==> src/rtl/axis_frame_gen.sv <==
// AXI-Stream frame generator: programmable-length frames of an incrementing byte pattern.
// Define AXIS_FRAME_GEN_THROTTLE_EN to insert pseudo-random tvalid bubbles between beats.
module axis_frame_gen #(
   parameter int DATA_WIDTH = 8,
   parameter int LEN_WIDTH  = 16,
   parameter int CNT_WIDTH  = 16
) (
   input  logic                    s_aclk,
   input  logic                    s_sresetn,
   input  logic                    start,
   input  logic                    stop,
   input  logic [LEN_WIDTH-1:0]    frame_len,
   input  logic [7:0]              ifg,
   input  logic [CNT_WIDTH-1:0]    num_frames,
   input  logic                    err_inject,
   output logic [DATA_WIDTH-1:0]   m_axis_tdata,
   output logic [DATA_WIDTH/8-1:0] m_axis_tkeep,
   output logic                    m_axis_tvalid,
   output logic                    m_axis_tlast,
   output logic                    m_axis_tuser,
   input  logic                    m_axis_trdy,
   output logic                    busy,
   output logic                    done,
   output logic [CNT_WIDTH-1:0]    frames_sent
);

   localparam int KEEP_W = DATA_WIDTH / 8;
   localparam logic [LEN_WIDTH-1:0] KEEP_LEN = LEN_WIDTH'(KEEP_W);
   localparam logic [CNT_WIDTH-1:0] ONE_CNT  = CNT_WIDTH'(1);

   localparam logic [1:0] ST_IDLE = 2'd0;
   localparam logic [1:0] ST_DATA = 2'd1;
   localparam logic [1:0] ST_GAP  = 2'd2;

   logic [1:0]            r_state;
   logic [LEN_WIDTH-1:0]  r_len;
   logic [LEN_WIDTH-1:0]  r_off;
   logic [7:0]            r_ifg;
   logic [7:0]            r_gapCnt;
   logic [CNT_WIDTH-1:0]  r_num;
   logic [CNT_WIDTH-1:0]  r_runCnt;
   logic [CNT_WIDTH-1:0]  r_sent;
   logic                  r_err;
   logic                  r_stop;
   logic                  r_done;

   logic                  w_bubble;
   logic                  w_valid;
   logic                  w_hs;
   logic                  w_last;
   logic                  w_stopNow;
   logic                  w_runEnd;
   logic [LEN_WIDTH-1:0]  w_remain;
   logic [DATA_WIDTH-1:0] w_data;
   logic [KEEP_W-1:0]     w_keep;

   assign w_valid   = (r_state == ST_DATA) && !w_bubble;
   assign w_hs      = w_valid && m_axis_trdy;
   assign w_remain  = r_len - r_off;
   assign w_last    = ({1'b0, w_remain} <= {1'b0, KEEP_LEN});
   assign w_stopNow = stop || r_stop;
   assign w_runEnd  = w_stopNow || ((r_num != '0) && ((r_runCnt + ONE_CNT) == r_num));

   // The frame base byte is frames_sent itself: it only moves on a last-beat handshake.
   always_comb begin
      w_data = '0;
      w_keep = '0;
      for (int i = 0; i < KEEP_W; i++) begin
         if (LEN_WIDTH'(i) < w_remain) begin
            w_keep[i]          = 1'b1;
            w_data[i*8 +: 8]   = r_sent[7:0] + r_off[7:0] + 8'(i);
         end
      end
   end

`ifdef AXIS_FRAME_GEN_THROTTLE_EN
   logic [15:0] r_lfsr;
   logic        r_bubble;

   always_ff @(posedge s_aclk) begin
      if (!s_sresetn) begin
         r_lfsr   <= 16'hACE1;
         r_bubble <= 1'b0;
      end else begin
         r_lfsr   <= {r_lfsr[14:0], r_lfsr[15] ^ r_lfsr[13] ^ r_lfsr[12] ^ r_lfsr[10]};
         r_bubble <= w_hs && !w_last && (r_lfsr[1:0] == 2'b00);
      end
   end

   assign w_bubble = r_bubble;
`else
   assign w_bubble = 1'b0;
`endif

   always_ff @(posedge s_aclk) begin
      if (!s_sresetn) begin
         r_state  <= ST_IDLE;
         r_len    <= '0;
         r_off    <= '0;
         r_ifg    <= '0;
         r_gapCnt <= '0;
         r_num    <= '0;
         r_runCnt <= '0;
         r_sent   <= '0;
         r_err    <= 1'b0;
         r_stop   <= 1'b0;
         r_done   <= 1'b0;
      end else begin
         r_done <= 1'b0;
         case (r_state)
            ST_IDLE: begin
               if (start && (frame_len != '0)) begin
                  r_len    <= frame_len;
                  r_ifg    <= ifg;
                  r_num    <= num_frames;
                  r_err    <= err_inject;
                  r_off    <= '0;
                  r_runCnt <= '0;
                  r_stop   <= 1'b0;
                  r_state  <= ST_DATA;
               end
            end
            ST_DATA: begin
               if (stop) r_stop <= 1'b1;
               if (w_hs) begin
                  if (w_last) begin
                     r_sent   <= r_sent + ONE_CNT;
                     r_runCnt <= r_runCnt + ONE_CNT;
                     r_off    <= '0;
                     if (w_runEnd) begin
                        r_state <= ST_IDLE;
                        r_done  <= 1'b1;
                     end else if (r_ifg != 8'd0) begin
                        r_state  <= ST_GAP;
                        r_gapCnt <= r_ifg;
                     end
                  end else begin
                     r_off <= r_off + KEEP_LEN;
                  end
               end
            end
            ST_GAP: begin
               // Stop is only ever pending here as a live input; a sticky stop already ended the run.
               if (w_stopNow) begin
                  r_state <= ST_IDLE;
                  r_done  <= 1'b1;
               end else if (r_gapCnt == 8'd1) begin
                  r_state <= ST_DATA;
               end else begin
                  r_gapCnt <= r_gapCnt - 8'd1;
               end
            end
            default: r_state <= ST_IDLE;
         endcase
      end
   end

   assign m_axis_tvalid = w_valid;
   assign m_axis_tdata  = w_valid ? w_data : '0;
   assign m_axis_tkeep  = w_valid ? w_keep : '0;
   assign m_axis_tlast  = w_valid && w_last;
   assign m_axis_tuser  = w_valid && w_last && r_err;
   assign busy          = (r_state != ST_IDLE);
   assign done          = r_done;
   assign frames_sent   = r_sent;

endmodule
==> config.mk <==
export PLATFORM = ihp-sg13g2
export DESIGN_NAME = axis_frame_gen
export DESIGN_NICKNAME = d
export VERILOG_FILES = /design/src/rtl/axis_frame_gen.sv
export SDC_FILE = /design/constraint.sdc
export NUM_CORES = 1
export LEC_CHECK = 0
export BUFFER_PORTS_ARGS = -buffer_cell sg13g2_buf_4
export CORE_UTILIZATION = 60
export CTS_CLUSTER_DIAMETER = 120
export DETAILED_ROUTE_END_ITERATION = 8
export PLACE_DENSITY_LB_ADDON = 0.1
export SKIP_CTS_REPAIR_TIMING = 1
export SLEW_MARGIN = 30
export SYNTH_ARGS = -nofsm -noshare
export SYNTH_HDL_FRONTEND = slang
export SYNTH_SLANG_ARGS = --single-unit
export TNS_END_PERCENT = 30
==> constraint.sdc <==
create_clock -name s_aclk -period 5.4 [get_ports s_aclk]
set_input_delay 0.27 -clock s_aclk [delete_from_list [all_inputs] [get_ports s_aclk]]
set_output_delay 0.27 -clock s_aclk [all_outputs]
set_load 0.005 [all_outputs]
* Yosys cells after proc, flatten, opt, wreduce, memory -nomap -nowiden
Index checks and enable logic that the tools add are counted.
** Operators by class
- Add/sub/neg operators :: 6
- Multiply operators :: 0
- Div/mod/pow operators :: 0
- Magnitude comparators :: 2
- Equal/unequal tests :: 14
- Shift-type cells :: 0
- Multiplexer cells :: 34
- Bitwise logic cells :: 0
- Reduce and logical (&&, ||, !) cells :: 21
** Operators by type and width (count)
- 2-to-1 mux 16 bit :: 5
- 2-to-1 mux 8 bit :: 8
- case mux 16 bit (2 select lines) :: 2
- adder 16 x 1 -> 16 bit (second input constant) :: 3
- nonzero test 16 bit :: 2
- == test 16 bit :: 1
- less-or-equal comparator 16 x 1 -> 1 bit (second input constant) :: 1
- < comparator 1 x 16 -> 1 bit (first input constant) :: 1
- case mux 8 bit (2 select lines) :: 1
- subtractor 16 bit :: 1
- 2-to-1 mux 2 bit :: 7
- inequality test 2 bit (second input constant) :: 7
- AND reduction 3 bit :: 3
- adder 8 bit :: 1
- == test 8 x 1 -> 1 bit (second input constant) :: 1
- 2-to-1 mux 1 bit :: 8
- nonzero test 8 bit :: 1
- subtractor 8 x 1 -> 8 bit (second input constant) :: 1
- AND reduction 7 bit :: 1
- case mux 2 bit (3 select lines) :: 1
- nonzero test 2 bit :: 3
- logical AND 1 bit :: 5
- AND reduction 5 bit :: 1
- case mux 1 bit (2 select lines) :: 2
- 9 further kinds :: 10
** Storage, ports and cells
- Flip-flop bits (word level) :: 101
- Bits in latches :: 0
- Memory bits (writable) :: 0
- Bits in read-only memories :: 0
- Output and inout bits :: 30
- Logic and storage cells :: 88
- Memories kept :: 0

* Logic depth before layout (Yosys ltp)
Gate-level depths: netlist (run 1).
- Word-level depth :: 8
- Mapped depth :: 14
- Gate-level depth less buffers :: 10

* Least setup slack after synthesis (run 1)
Ideal clock, no wire load.
- Path kind :: register -> output
- Start :: register r_off[0]
- End :: output port m_axis_tdata[7]
- Data arrival time :: 1.736 ns
- Required time :: 5.130 ns
- Slack :: 3.394 ns
- Stages on the path, launching flop included :: 13
- Path through :: dfrbpq_1 -> buf_16 -> nand2b_2 -> a221oi_1 -> o21ai_1 -> o21ai_1 -> a21o_1 -> nand3_1 -> or4_1 -> buf_1 -> nor3_2 -> buf_2 -> a221oi_1
** On the way
- Word-level cells in the longest chain between the ends :: 4
** RTL lines
- from (decl) :: line 37 : logic [LEN_WIDTH-1:0] r_off;
- from (signal assigned) :: line 138 : r_off <= r_off + KEEP_LEN;
- subtractor 16 bit :: line 59 : assign w_remain = r_len - r_off;
- < comparator 1 x 16 -> 1 bit :: line 69 : if (LEN_WIDTH'(i) < w_remain) begin
- 2-to-1 mux 8 bit * :: line 69
- 2-to-1 mux 8 bit * :: line 159 : assign m_axis_tdata = w_valid ? w_data : '0;
- to (decl) :: line 16 : output logic [DATA_WIDTH-1:0] m_axis_tdata,
Every way passes the cells marked *; elsewhere a longest branch is shown, timed or not.

* Worst setup path in the final report (run 1)
- Start :: register r_off[2]
- End :: output port m_axis_tuser
** On the way
- Word-level cells in the longest chain between the ends :: 4
** RTL lines
- subtractor 16 bit :: line 59
- less-or-equal comparator 16 x 1 -> 1 bit :: line 60 : assign w_last = ({1'b0, w_remain} <= {1'b0, KEEP_LEN});
- logical AND 1 bit (2 in series) :: line 162 : assign m_axis_tuser = w_valid && w_last && r_err;
- to (decl) :: line 20 : output logic m_axis_tuser,
No other way between the ends.

==> flow_metrics.tcl, run 1 <==
set metrics [dict create \
    max_stage_delay_ns 0.34 \
    end_kind "output port" \
    layout.cells.non_filler 1130 \
    synth_common_cells "101 x dfrbpq_1, 74 x and2_1, 69 x nand3_1" \
    place_inst 1102 \
    ir_drop_mv 2.739 \
    yosysMostFrequentCell "dfrbpq_1" \
    cts_tree "built" \
    path_clk_slew_ns 0.03 \
    cp.required_ns 5.13 \
    grt_usage_pct 9.960 \
    comb_power_share_pct 10.7 \
    nets 1167 \
    worst_slew_pin_slew_ns 0.4732 \
    syn_area_mm2 0.01386 \
    dp_hpwl_mm 19.99 \
    finalCriticalPeriod_ns 3.020 \
    drt_iter0_markers 359 \
    grt_overflow 0 \
    p_per_area_mw_per_mm2 121.4 \
    dieHeight_um 187.0 \
    clk_latency_ns 0.30 \
    synthFlopType "dfrbpq_1" \
    area_delta_synth_final_pct 15.16 \
    post-synth-top-area-cell "dfrbpq_1" \
    grt_pass1_vias 6895 \
    hp-class "in2reg" \
    power.total_mw 1.938 \
    status "finished, violations left" \
    cp_data_arrival_time_ns 2.75 \
    holdWs_ns 0.1566 \
    vias 6813 \
    globalplace.congestion 0.5119 \
    vias_per_cell 6.029 \
    synth_area_leaders "dfrbpq_1 36%, mux2_1 7.6%, and2_1 4.8%" \
    yosysTopAreaCellShare_pct 35.71 \
    intPower_mw 1.581 \
    p_sw_mw 0.3561 \
    syn_avg_cell_area_um2 14.40 \
    ys_types 37 \
    critical_path.startpoint "r_off[2]" \
    crit_fanout 7 \
    setup_tns_ns 0 \
    max_cap_violations 0 \
    root_buffer "buf_8" \
    synth_warnings 1 \
    clk_path_buf_depth 2 \
    p_clk_share_pct 34.9 \
    antenna_cells 0 \
    drc 0 \
    grt_pass1_wl_mm 40.97 \
    drv_fanout 1 \
    portBuffers 75 \
    wl_metal4_um 624 \
    wl_metal3_mm 11.55 \
    crit_slowest_cell "nand3_1" \
    wl_metal2_mm 12.93 \
    leakage_nw 491.2 \
    grt_max_degree 17 \
    period_share_pct 55.92 \
    cts-buffers-inserted 17 \
    setup_viol 0 \
    failed_checks "fanout limit" \
    core-area_mm2 0.02236 \
    row_count 39 \
    antenna_found_initial 0 \
    hold_start "s_sresetn" \
    sw_frac_of_total_pct 18.38 \
    criticalPathCategory "reg2out" \
    ys_ff_latch 101 \
    final_max_slew_viol_count 0 \
    reg2reg_from "r_off[2]" \
    wl_per_cell_um 22.26 \
    timing.fmax_mhz 331.2 \
    ant_nets 0 \
    wirelength_mm 25.15 \
    synthCells 962 \
    ioPinCount 76 \
    drt-pass1-iter-count 4 \
    routed.top_layer "Metal5" \
    layout-drive-gt1-share_pct 9.735 \
    start_util_pct 61.97 \
    taps 0 \
    ys_seq_area_share_pct 35.71 \
    relSlewSlack_pct 81.13 \
    timing_hold_violations_final 0 \
    sequentialPowerShare_pct 54.4 \
    worstSetupStartpointType "register" \
    crit_chain "buf_1, inv_2, a221oi_1, o21ai_1, o21ai_1, a21o_1, nand3_1, nor4_2, nand3_1, nor3_1, and2_1, buf_4" \
    die_x_um 187.0 \
    rsz0062_at_grt "false" \
    finalClockSkew_ns 0.005982 \
    dieArea_mm2 0.03496 \
    htreeDepth 4 \
    clock_sinks 101 \
]
power groups by stage:
stage	logic, mW	registers (mW)	clock network (mW)
global placement	0.201	1.06	0
finish	0.207	1.05	0.677
detailed placement	0.203	1.06	0
floorplan	0.162	1.05	0
global route	0.228	1.06	0.718
CTS	0.204	1.05	0.689
kinds of logic after synthesis:
kind of cell              count (synthesis)  synth area share (%)
DFF                                     101                 35.71
AOI/OAI and AO/OA                       125                 9.253
muxes                                    58                 7.595
and+or+nand+nor                         498                 33.73
buffers and inverters                   125                 8.001
xor gates and xnor gates                 54                 5.657
other                                     1               0.05238
cell type report:
class / instances / area, um2
Multi-Input combinational cell: 735 / 7793
Clock buffer: 17 / 749.3
Fill cell: 1075 / 6403
Clock inverter: 11 / 59.88
Sequential cell: 101 / 4948
Timing Repair Buffer: 127 / 1466
Inverter: 38 / 208.7
Tie cell: 101 / 733.0
flip-flops by register name, indices dropped and copies added (netlist names), 2 cells and up:
signal,flops
r_ifg,8
r_off,16
r_state,2
r_gapCnt,8
r_len,16
frames_sent,16
r_num,16
r_runCnt,16
layout by cell type, fill, tap and decap left out:
cell      netlist  routed
a21o_1         11      11
a21oi_1        27      27
a21oi_2         1       1
a221oi_1       13      13
a22oi_1        18      18
and2_1         74      74
and3_1          6       6
and4_1          5       5
buf_1          54      52
buf_16          1      16
buf_4           5      75
buf_8          10       1
dfrbpq_1      101     101
inv_1          37      48
inv_2           1       1
mux2_1         58      58
nand2_1        67      67
nand2b_1       30      30
nand2b_2        1       1
nand3_1        69      69
nand3b_1        5       5
nand4_1        31      31
nor2_1         62      62
nor2b_1        24      24
nor2b_2         3       3
nor3_1         60      60
nor3_2          4       4
nor4_1         23      23
nor4_2          8       8
o21ai_1        55      55
or2_1          10      10
or3_1           5       5
or4_1          11      11
tiehi           1     101
xnor2_1        37      37
xor2_1         17      17
per-stage QoR:
stage	setup slack [ns]	util, %	area (um2)
2_1_floorplan	3.394	-	14580
3_3_place_gp	2.643	67.75	15150
3_5_place_dp	2.559	67.75	15150
4_1_cts	2.388	71.36	15960
5_1_grt	2.101	71.36	15960
6_report	2.380	71.36	15960
critical path: cells and delay by family (launching register included):
family,cells,cell delay (ns)
AO/OA/AOI/OAI,4,0.72
buffers and inverters,3,0.35
flip-flops,1,0.22
AND/OR/NAND/NOR,5,1.15
metal layers:
| metal | vias up | track usage [%] |
|---|---|---|
| Metal1 | 3638 | - |
| Metal2 | 3047 | 23.96 |
| Metal3 | 123 | 16.58 |
| Metal4 | 5 | 0 |
| Metal5 | - | 0 |
path summary, 6_finish.rpt:
check / cells after the start / slack, ns / end
max: 12 / 2.38 / m_axis_tuser
min: 2 / 0.16 / r_num[3]
max reg2reg: 13 / 2.50 / r_off[13]
min reg2reg: 2 / 0.32 / r_stop
No activity file was read; power rests on OpenSTA's default activity.
==> run 2: changes to the inputs <==
==> constraint.sdc (replaced) <==
create_clock -name s_aclk -period 3.1 [get_ports s_aclk]
set_input_delay 0.155 -clock s_aclk [delete_from_list [all_inputs] [get_ports s_aclk]]
set_output_delay 0.155 -clock s_aclk [all_outputs]
set_load 0.005 [all_outputs]
==> flow_metrics.tcl, run 2 (same netlist as run 1, synthesis figures left out) <==
set metrics [dict create \
    portBuffers 75 \
    ir_drop_mv 4.364 \
    layout.cells.non_filler 1134 \
    taps 0 \
    p_per_area_mw_per_mm2 211.8 \
    finalCriticalPeriod_ns 2.749 \
    status "finished, violations left" \
    layout_common_cells "101 x dfrbpq_1, 101 x tiehi, 75 x buf_4, 74 x and2_1, 69 x nand3_1" \
    cp_data_arrival_time_ns 2.59 \
    dieArea_mm2 0.03496 \
    use_metal2_pct 26.75 \
    htreeDepth 4 \
    sw_frac_of_total_pct 18.66 \
    grt_usage_pct 10.56 \
    ant_nets 0 \
    clk_path_buf_depth 2 \
    setup_tns_ns 0 \
    start_util_pct 61.97 \
    cp.required_ns 2.94 \
    drv_fanout 1 \
    grt_overflow 0 \
    place_inst 1106 \
    p_clk_share_pct 35.0 \
    cts-buffers-inserted 17 \
    setup_viol 0 \
    vias 6832 \
    path_clk_slew_ns 0.03 \
    row_count 39 \
    place_ws_ns 0.4821 \
    nets 1171 \
    max_stage_delay_ns 0.27 \
    crit_slowest_cell "a221oi_1" \
    crit_fanout 7 \
    globalplace.congestion 0.5079 \
    rsz0062_at_grt "false" \
    drt_iter0_markers 426 \
    grt_max_degree 17 \
    clock_sinks 101 \
    antenna_found_initial 0 \
    clk_latency_ns 0.30 \
    root_buffer "buf_8" \
    cts_tree "built" \
    grt_pass1_wl_mm 43.37 \
    intPower_mw 2.755 \
    p_sw_mw 0.6319 \
    leakage_nw 478.4 \
    sequentialPowerShare_pct 54.2 \
    holdWs_ns 0.04258 \
    worst_slew_pin_slew_ns 0.4358 \
    worstSetupStartpointType "register" \
    core-area_mm2 0.02236 \
    timing_hold_violations_final 0 \
    drt-pass1-iter-count 4 \
    finalClockSkew_ns 0.005412 \
    grt_util_metal4_pct 0.07700 \
    timing.fmax_mhz 363.8 \
    period_share_pct 88.68 \
    end_kind "output port" \
    failed_checks "fanout limit" \
    crit_chain "buf_1, nor2b_2, o21ai_1, a221oi_1, nor2_1, a221oi_1, nand4_1, nor4_2, nand3_1, nor3_1, and2_1, buf_4" \
    grt_pass1_vias 6934 \
    wirelength_mm 26.40 \
    busiest_layer "Metal2" \
    crit_top_cell "a221oi_1" \
    comb_power_share_pct 10.8 \
    antenna_cells 0 \
    area_delta_synth_final_pct 15.40 \
    wl_per_cell_um 23.28 \
    dp_hpwl_mm 20.57 \
    vias_per_cell 6.025 \
    layout-drive-gt1-share_pct 9.877 \
    criticalPathCategory "reg2out" \
    ioPinCount 76 \
    relSlewSlack_pct 82.62 \
    fin_util_pct 71.51 \
    setup_slack_ns 0.3510 \
    hp-class "in2reg" \
    dieHeight_um 187.0 \
    drc 0 \
    metal3_usage_pct 16.46 \
    max_cap_violations 0 \
    die_x_um 187.0 \
    final_max_slew_viol_count 0 \
]
## run 2: changes by cell type in the layout (fill, tap and decap cells not counted)
cell | before | now
buf_2 | 0 | 2
buf_1 | 52 | 54
## run 2: worst max-delay path: cells and delay by family, from the launching register on
family,cells,cell delay (ns)
buffers and inverters,2,0.25
AO/OA/AOI/OAI,3,0.54
flip-flops,1,0.26
AND/OR/NAND/NOR,7,1.24
## run 2: layout make-up
type,instances,area [um2]
Multi-Input combinational cell,735,7793
Fill cell,1117,6370
Clock inverter,11,59.88
Clock buffer,17,749.3
Sequential cell,101,4948
Timing Repair Buffer,131,1499
Inverter,38,208.7
Tie cell,101,733.0
## run 2: path summary, 6_finish.rpt
kind / slack, ns / endpoint / startpoint / depth (start not counted)
worst max register to register: 0.41 / frames_sent[8] / r_off[6] / 12
worst min-delay path: 0.04 / r_runCnt[3] / s_sresetn / 3
worst max-delay path: 0.35 / m_axis_tuser / r_off[6] / 12
worst min register to register: 0.30 / r_stop / r_stop / 2
## run 2: layer usage
layer | share of wire (%) | wire (um) | vias up
Metal1 | - | - | 3648
Metal2 | 52 | 13750 | 3031
Metal3 | 44 | 11700 | 150
Metal4 | 3.5 | 930 | 3
Metal5 | 0.053 | 14 | -
## run 2: per-stage QoR
step           area [um2]  power, mW
5_1_grt             15990      3.500
3_5_place_dp        15180      2.209
4_1_cts             15990      3.403
3_3_place_gp        15180      2.203
2_1_floorplan       14580      2.119
6_report            15990      3.387
## run 2: power by group through the flow
stage	clock, mW	sequential, mW	combinational, mW
after CTS	1.21	1.84	0.359
after detailed placement	0	1.85	0.355
final	1.19	1.84	0.364
after global routing	1.26	1.84	0.401
after floorplan	0	1.84	0.282
after global placement	0	1.85	0.350
==> run 3: changes to the inputs <==
--- a/config.mk
+++ b/config.mk
@@ -5,6 +5,7 @@
 export SDC_FILE = /design/constraint.sdc
 export NUM_CORES = 1
 export LEC_CHECK = 0
+export ABC_AREA = 1
 export BUFFER_PORTS_ARGS = -buffer_cell sg13g2_buf_4
 export CORE_UTILIZATION = 60
 export CTS_CLUSTER_DIAMETER = 120
==> flow_metrics.tcl, run 3 <==
set metrics [dict create \
    dpl_cell_area_mm2 0.01332 \
    vias 5752 \
    clk_latency_ns 0.29 \
    clk_path_buf_depth 2 \
    vias_per_cell 5.468 \
    path_clk_slew_ns 0.03 \
    stdcell_area_mm2 0.01413 \
    clock_sinks 101 \
    grt_usage_pct 9.931 \
    ys_ff_latch 101 \
    syn_avg_cell_area_um2 13.81 \
    core-area_mm2 0.01888 \
    ir_drop_mv 4.054 \
    nets 1089 \
    drv_fanout 1 \
    taps 0 \
    grt_pass1_vias 5843 \
    cts_tree "built" \
    start_util_pct 61.76 \
    finalCriticalPeriod_ns 2.788 \
    relSlewSlack_pct 87.04 \
    end_kind "output port" \
    setup_tns_ns 0 \
    area_delta_synth_final_pct 21.18 \
    leakage_nw 373.5 \
    layout-drive-gt1-share_pct 14.07 \
    grt_overflow 0 \
    wl_per_cell_um 20.45 \
    period_share_pct 89.94 \
    synth_area_leaders "dfrbpq_1 42%, nor2_1 6.4%, a21oi_1 5.9%" \
    layout_common_cells "121 x inv_1, 103 x nor2_1, 101 x dfrbpq_1, 101 x tiehi, 86 x nand2_1" \
    setup_viol 0 \
    post-synth-top-area-cell "dfrbpq_1" \
    dieArea_mm2 0.03042 \
    p_per_area_mw_per_mm2 253.4 \
    cp.required_ns 2.94 \
    cts-buffers-inserted 17 \
    syn_area_mm2 0.01166 \
    yosysMostFrequentCell "inv_1" \
    status "finished, violations left" \
    rsz0062_at_grt "false" \
    drc 0 \
    globalplace.congestion 0.5285 \
    max_cap_violations 0 \
    failed_checks "fanout limit" \
    wirelength_mm 21.52 \
    criticalPathCategory "reg2out" \
    cp_data_arrival_time_ns 2.63 \
    synthCells 844 \
    hp-class "in2reg" \
    timing_hold_violations_final 0 \
    ioPinCount 76 \
    worstSetupStartpointType "register" \
    dp_hpwl_mm 17.24 \
    antenna_found_initial 0 \
    ys_types 34 \
    synth_warnings 1 \
    timing.fmax_mhz 358.7 \
    dieHeight_um 174.4 \
    final_common_cell "inv_1" \
    root_buffer "buf_8" \
    synthFlopType "dfrbpq_1" \
    worst_slew_pin_slew_ns 0.3249 \
    fin_util_pct 74.85 \
    drt_iter0_markers 371 \
    power.total_mw 3.580 \
    row_count 36 \
    htreeDepth 4 \
    ys_seq_area_share_pct 42.44 \
    ant_nets 0 \
    portBuffers 75 \
    die_x_um 174.4 \
    finalClockSkew_ns 0.002622 \
    synth_common_cells "111 x inv_1, 103 x nor2_1, 101 x dfrbpq_1" \
    grt_pass1_wl_mm 35.71 \
    antenna_cells 0 \
    drt-pass1-iter-count 5 \
    grt_max_degree 17 \
    crit_fanout 8 \
    yosysTopAreaCellShare_pct 42.44 \
    final_max_slew_viol_count 0 \
]
[run 3: cell types whose count changed in the layout (fill, tap and decap cells not counted), sizes merged, moves of 11 or more]
cell / previous run / this run
a22oi: 18 / 7
a21o: 11 / 0
inv: 49 / 125
nor4: 31 / 19
nand2b: 31 / 11
mux2: 58 / 0
and2: 74 / 10
nand3: 69 / 35
a21oi: 28 / 77
nand2: 67 / 102
buf: 148 / 135
nand4: 31 / 12
nor2: 62 / 119
or4: 11 / 0
[run 3: layout make-up]
| cell class | instances | area, um2 |
|---|---|---|
| timing repair buffer | 118 | 1401 |
| fill | 890 | 4748 |
| sequential | 101 | 4948 |
| clock buffer | 17 | 749.3 |
| clock inverter | 11 | 59.88 |
| multi-input combinational | 590 | 5579 |
| tie | 101 | 733.0 |
| inverter | 114 | 658.6 |
[run 3: through the flow]
step	hold slack, ns	setup WS (ns)	std cells
6_report	0.02279	0.3118	1052
5_1_grt	0.006442	0.01344	1052
4_1_cts	0.007259	0.2504	1052
3_5_place_dp	0.2979	0.4867	1024
3_3_place_gp	0.2934	0.5938	1024
2_1_floorplan	0.2545	0.9321	944
[run 3: cell families (layout without fill, tap and decap cells)]
group | count (synthesis) | after routing | share of synthesized area, %
AO/OA/AOI/OAI | 142 | 142 | 11.34
AND/OR/NAND/NOR | 391 | 391 | 29.41
flip-flops | 101 | 101 | 42.44
buffers and inverters | 152 | 260 | 9.649
other | 1 | 101 | 0.06225
XOR/XNOR | 57 | 57 | 7.096
[run 3: path summary, 6_finish.rpt]
kind                       from         endpoint  slack, ns  cells after the start
setup / recovery       r_off[0]  m_axis_tdata[5]       0.31                     26
hold / removal    num_frames[0]         r_num[0]       0.02                      3
setup reg to reg       r_off[0]      r_gapCnt[1]       0.45                     28
hold reg to reg           r_err            r_err       0.30                      2
[run 3: worst max-delay path: stages (launching register included)]
cell and delay [ns]:
dfrbpq_1 0.25, inv_4 0.04, nor2_2 0.04, o21ai_1 0.14
nand2_1 0.09, nand2_2 0.05, nand2_2 0.06, nand3_1 0.04
nand3_1 0.08, nand2_2 0.05, nand3_1 0.12, nand2_2 0.06
nand3_1 0.11, nand2_2 0.05, nand3_1 0.11, nand2_2 0.05
nand3_1 0.09, nand2_1 0.06, nand2_1 0.05, nand2_1 0.05
nand2_2 0.05, nand2_1 0.07, inv_1 0.04, a21oi_1 0.16
inv_2 0.14, nor3_1 0.14, buf_4 0.13
[run 3: report_power, final]
| part | switching, mW | total (mW) | internal [mW] |
|---|---|---|---|
| clock | 0.394 | 1.18 | 0.783 |
| sequential | 0.0545 | 1.94 | 1.88 |
| combinational | 0.276 | 0.468 | 0.193 |
[run 3: per-layer routing]
layer	up-vias	wire length [um]	global-route usage, %	share of wire (%)
Metal2	2502	11820	26.62	55
Metal3	111	8955	14.39	42
Metal1	3139	-	-	-
Metal5	-	0	0	0
Metal4	0	737	0.1785	3.4
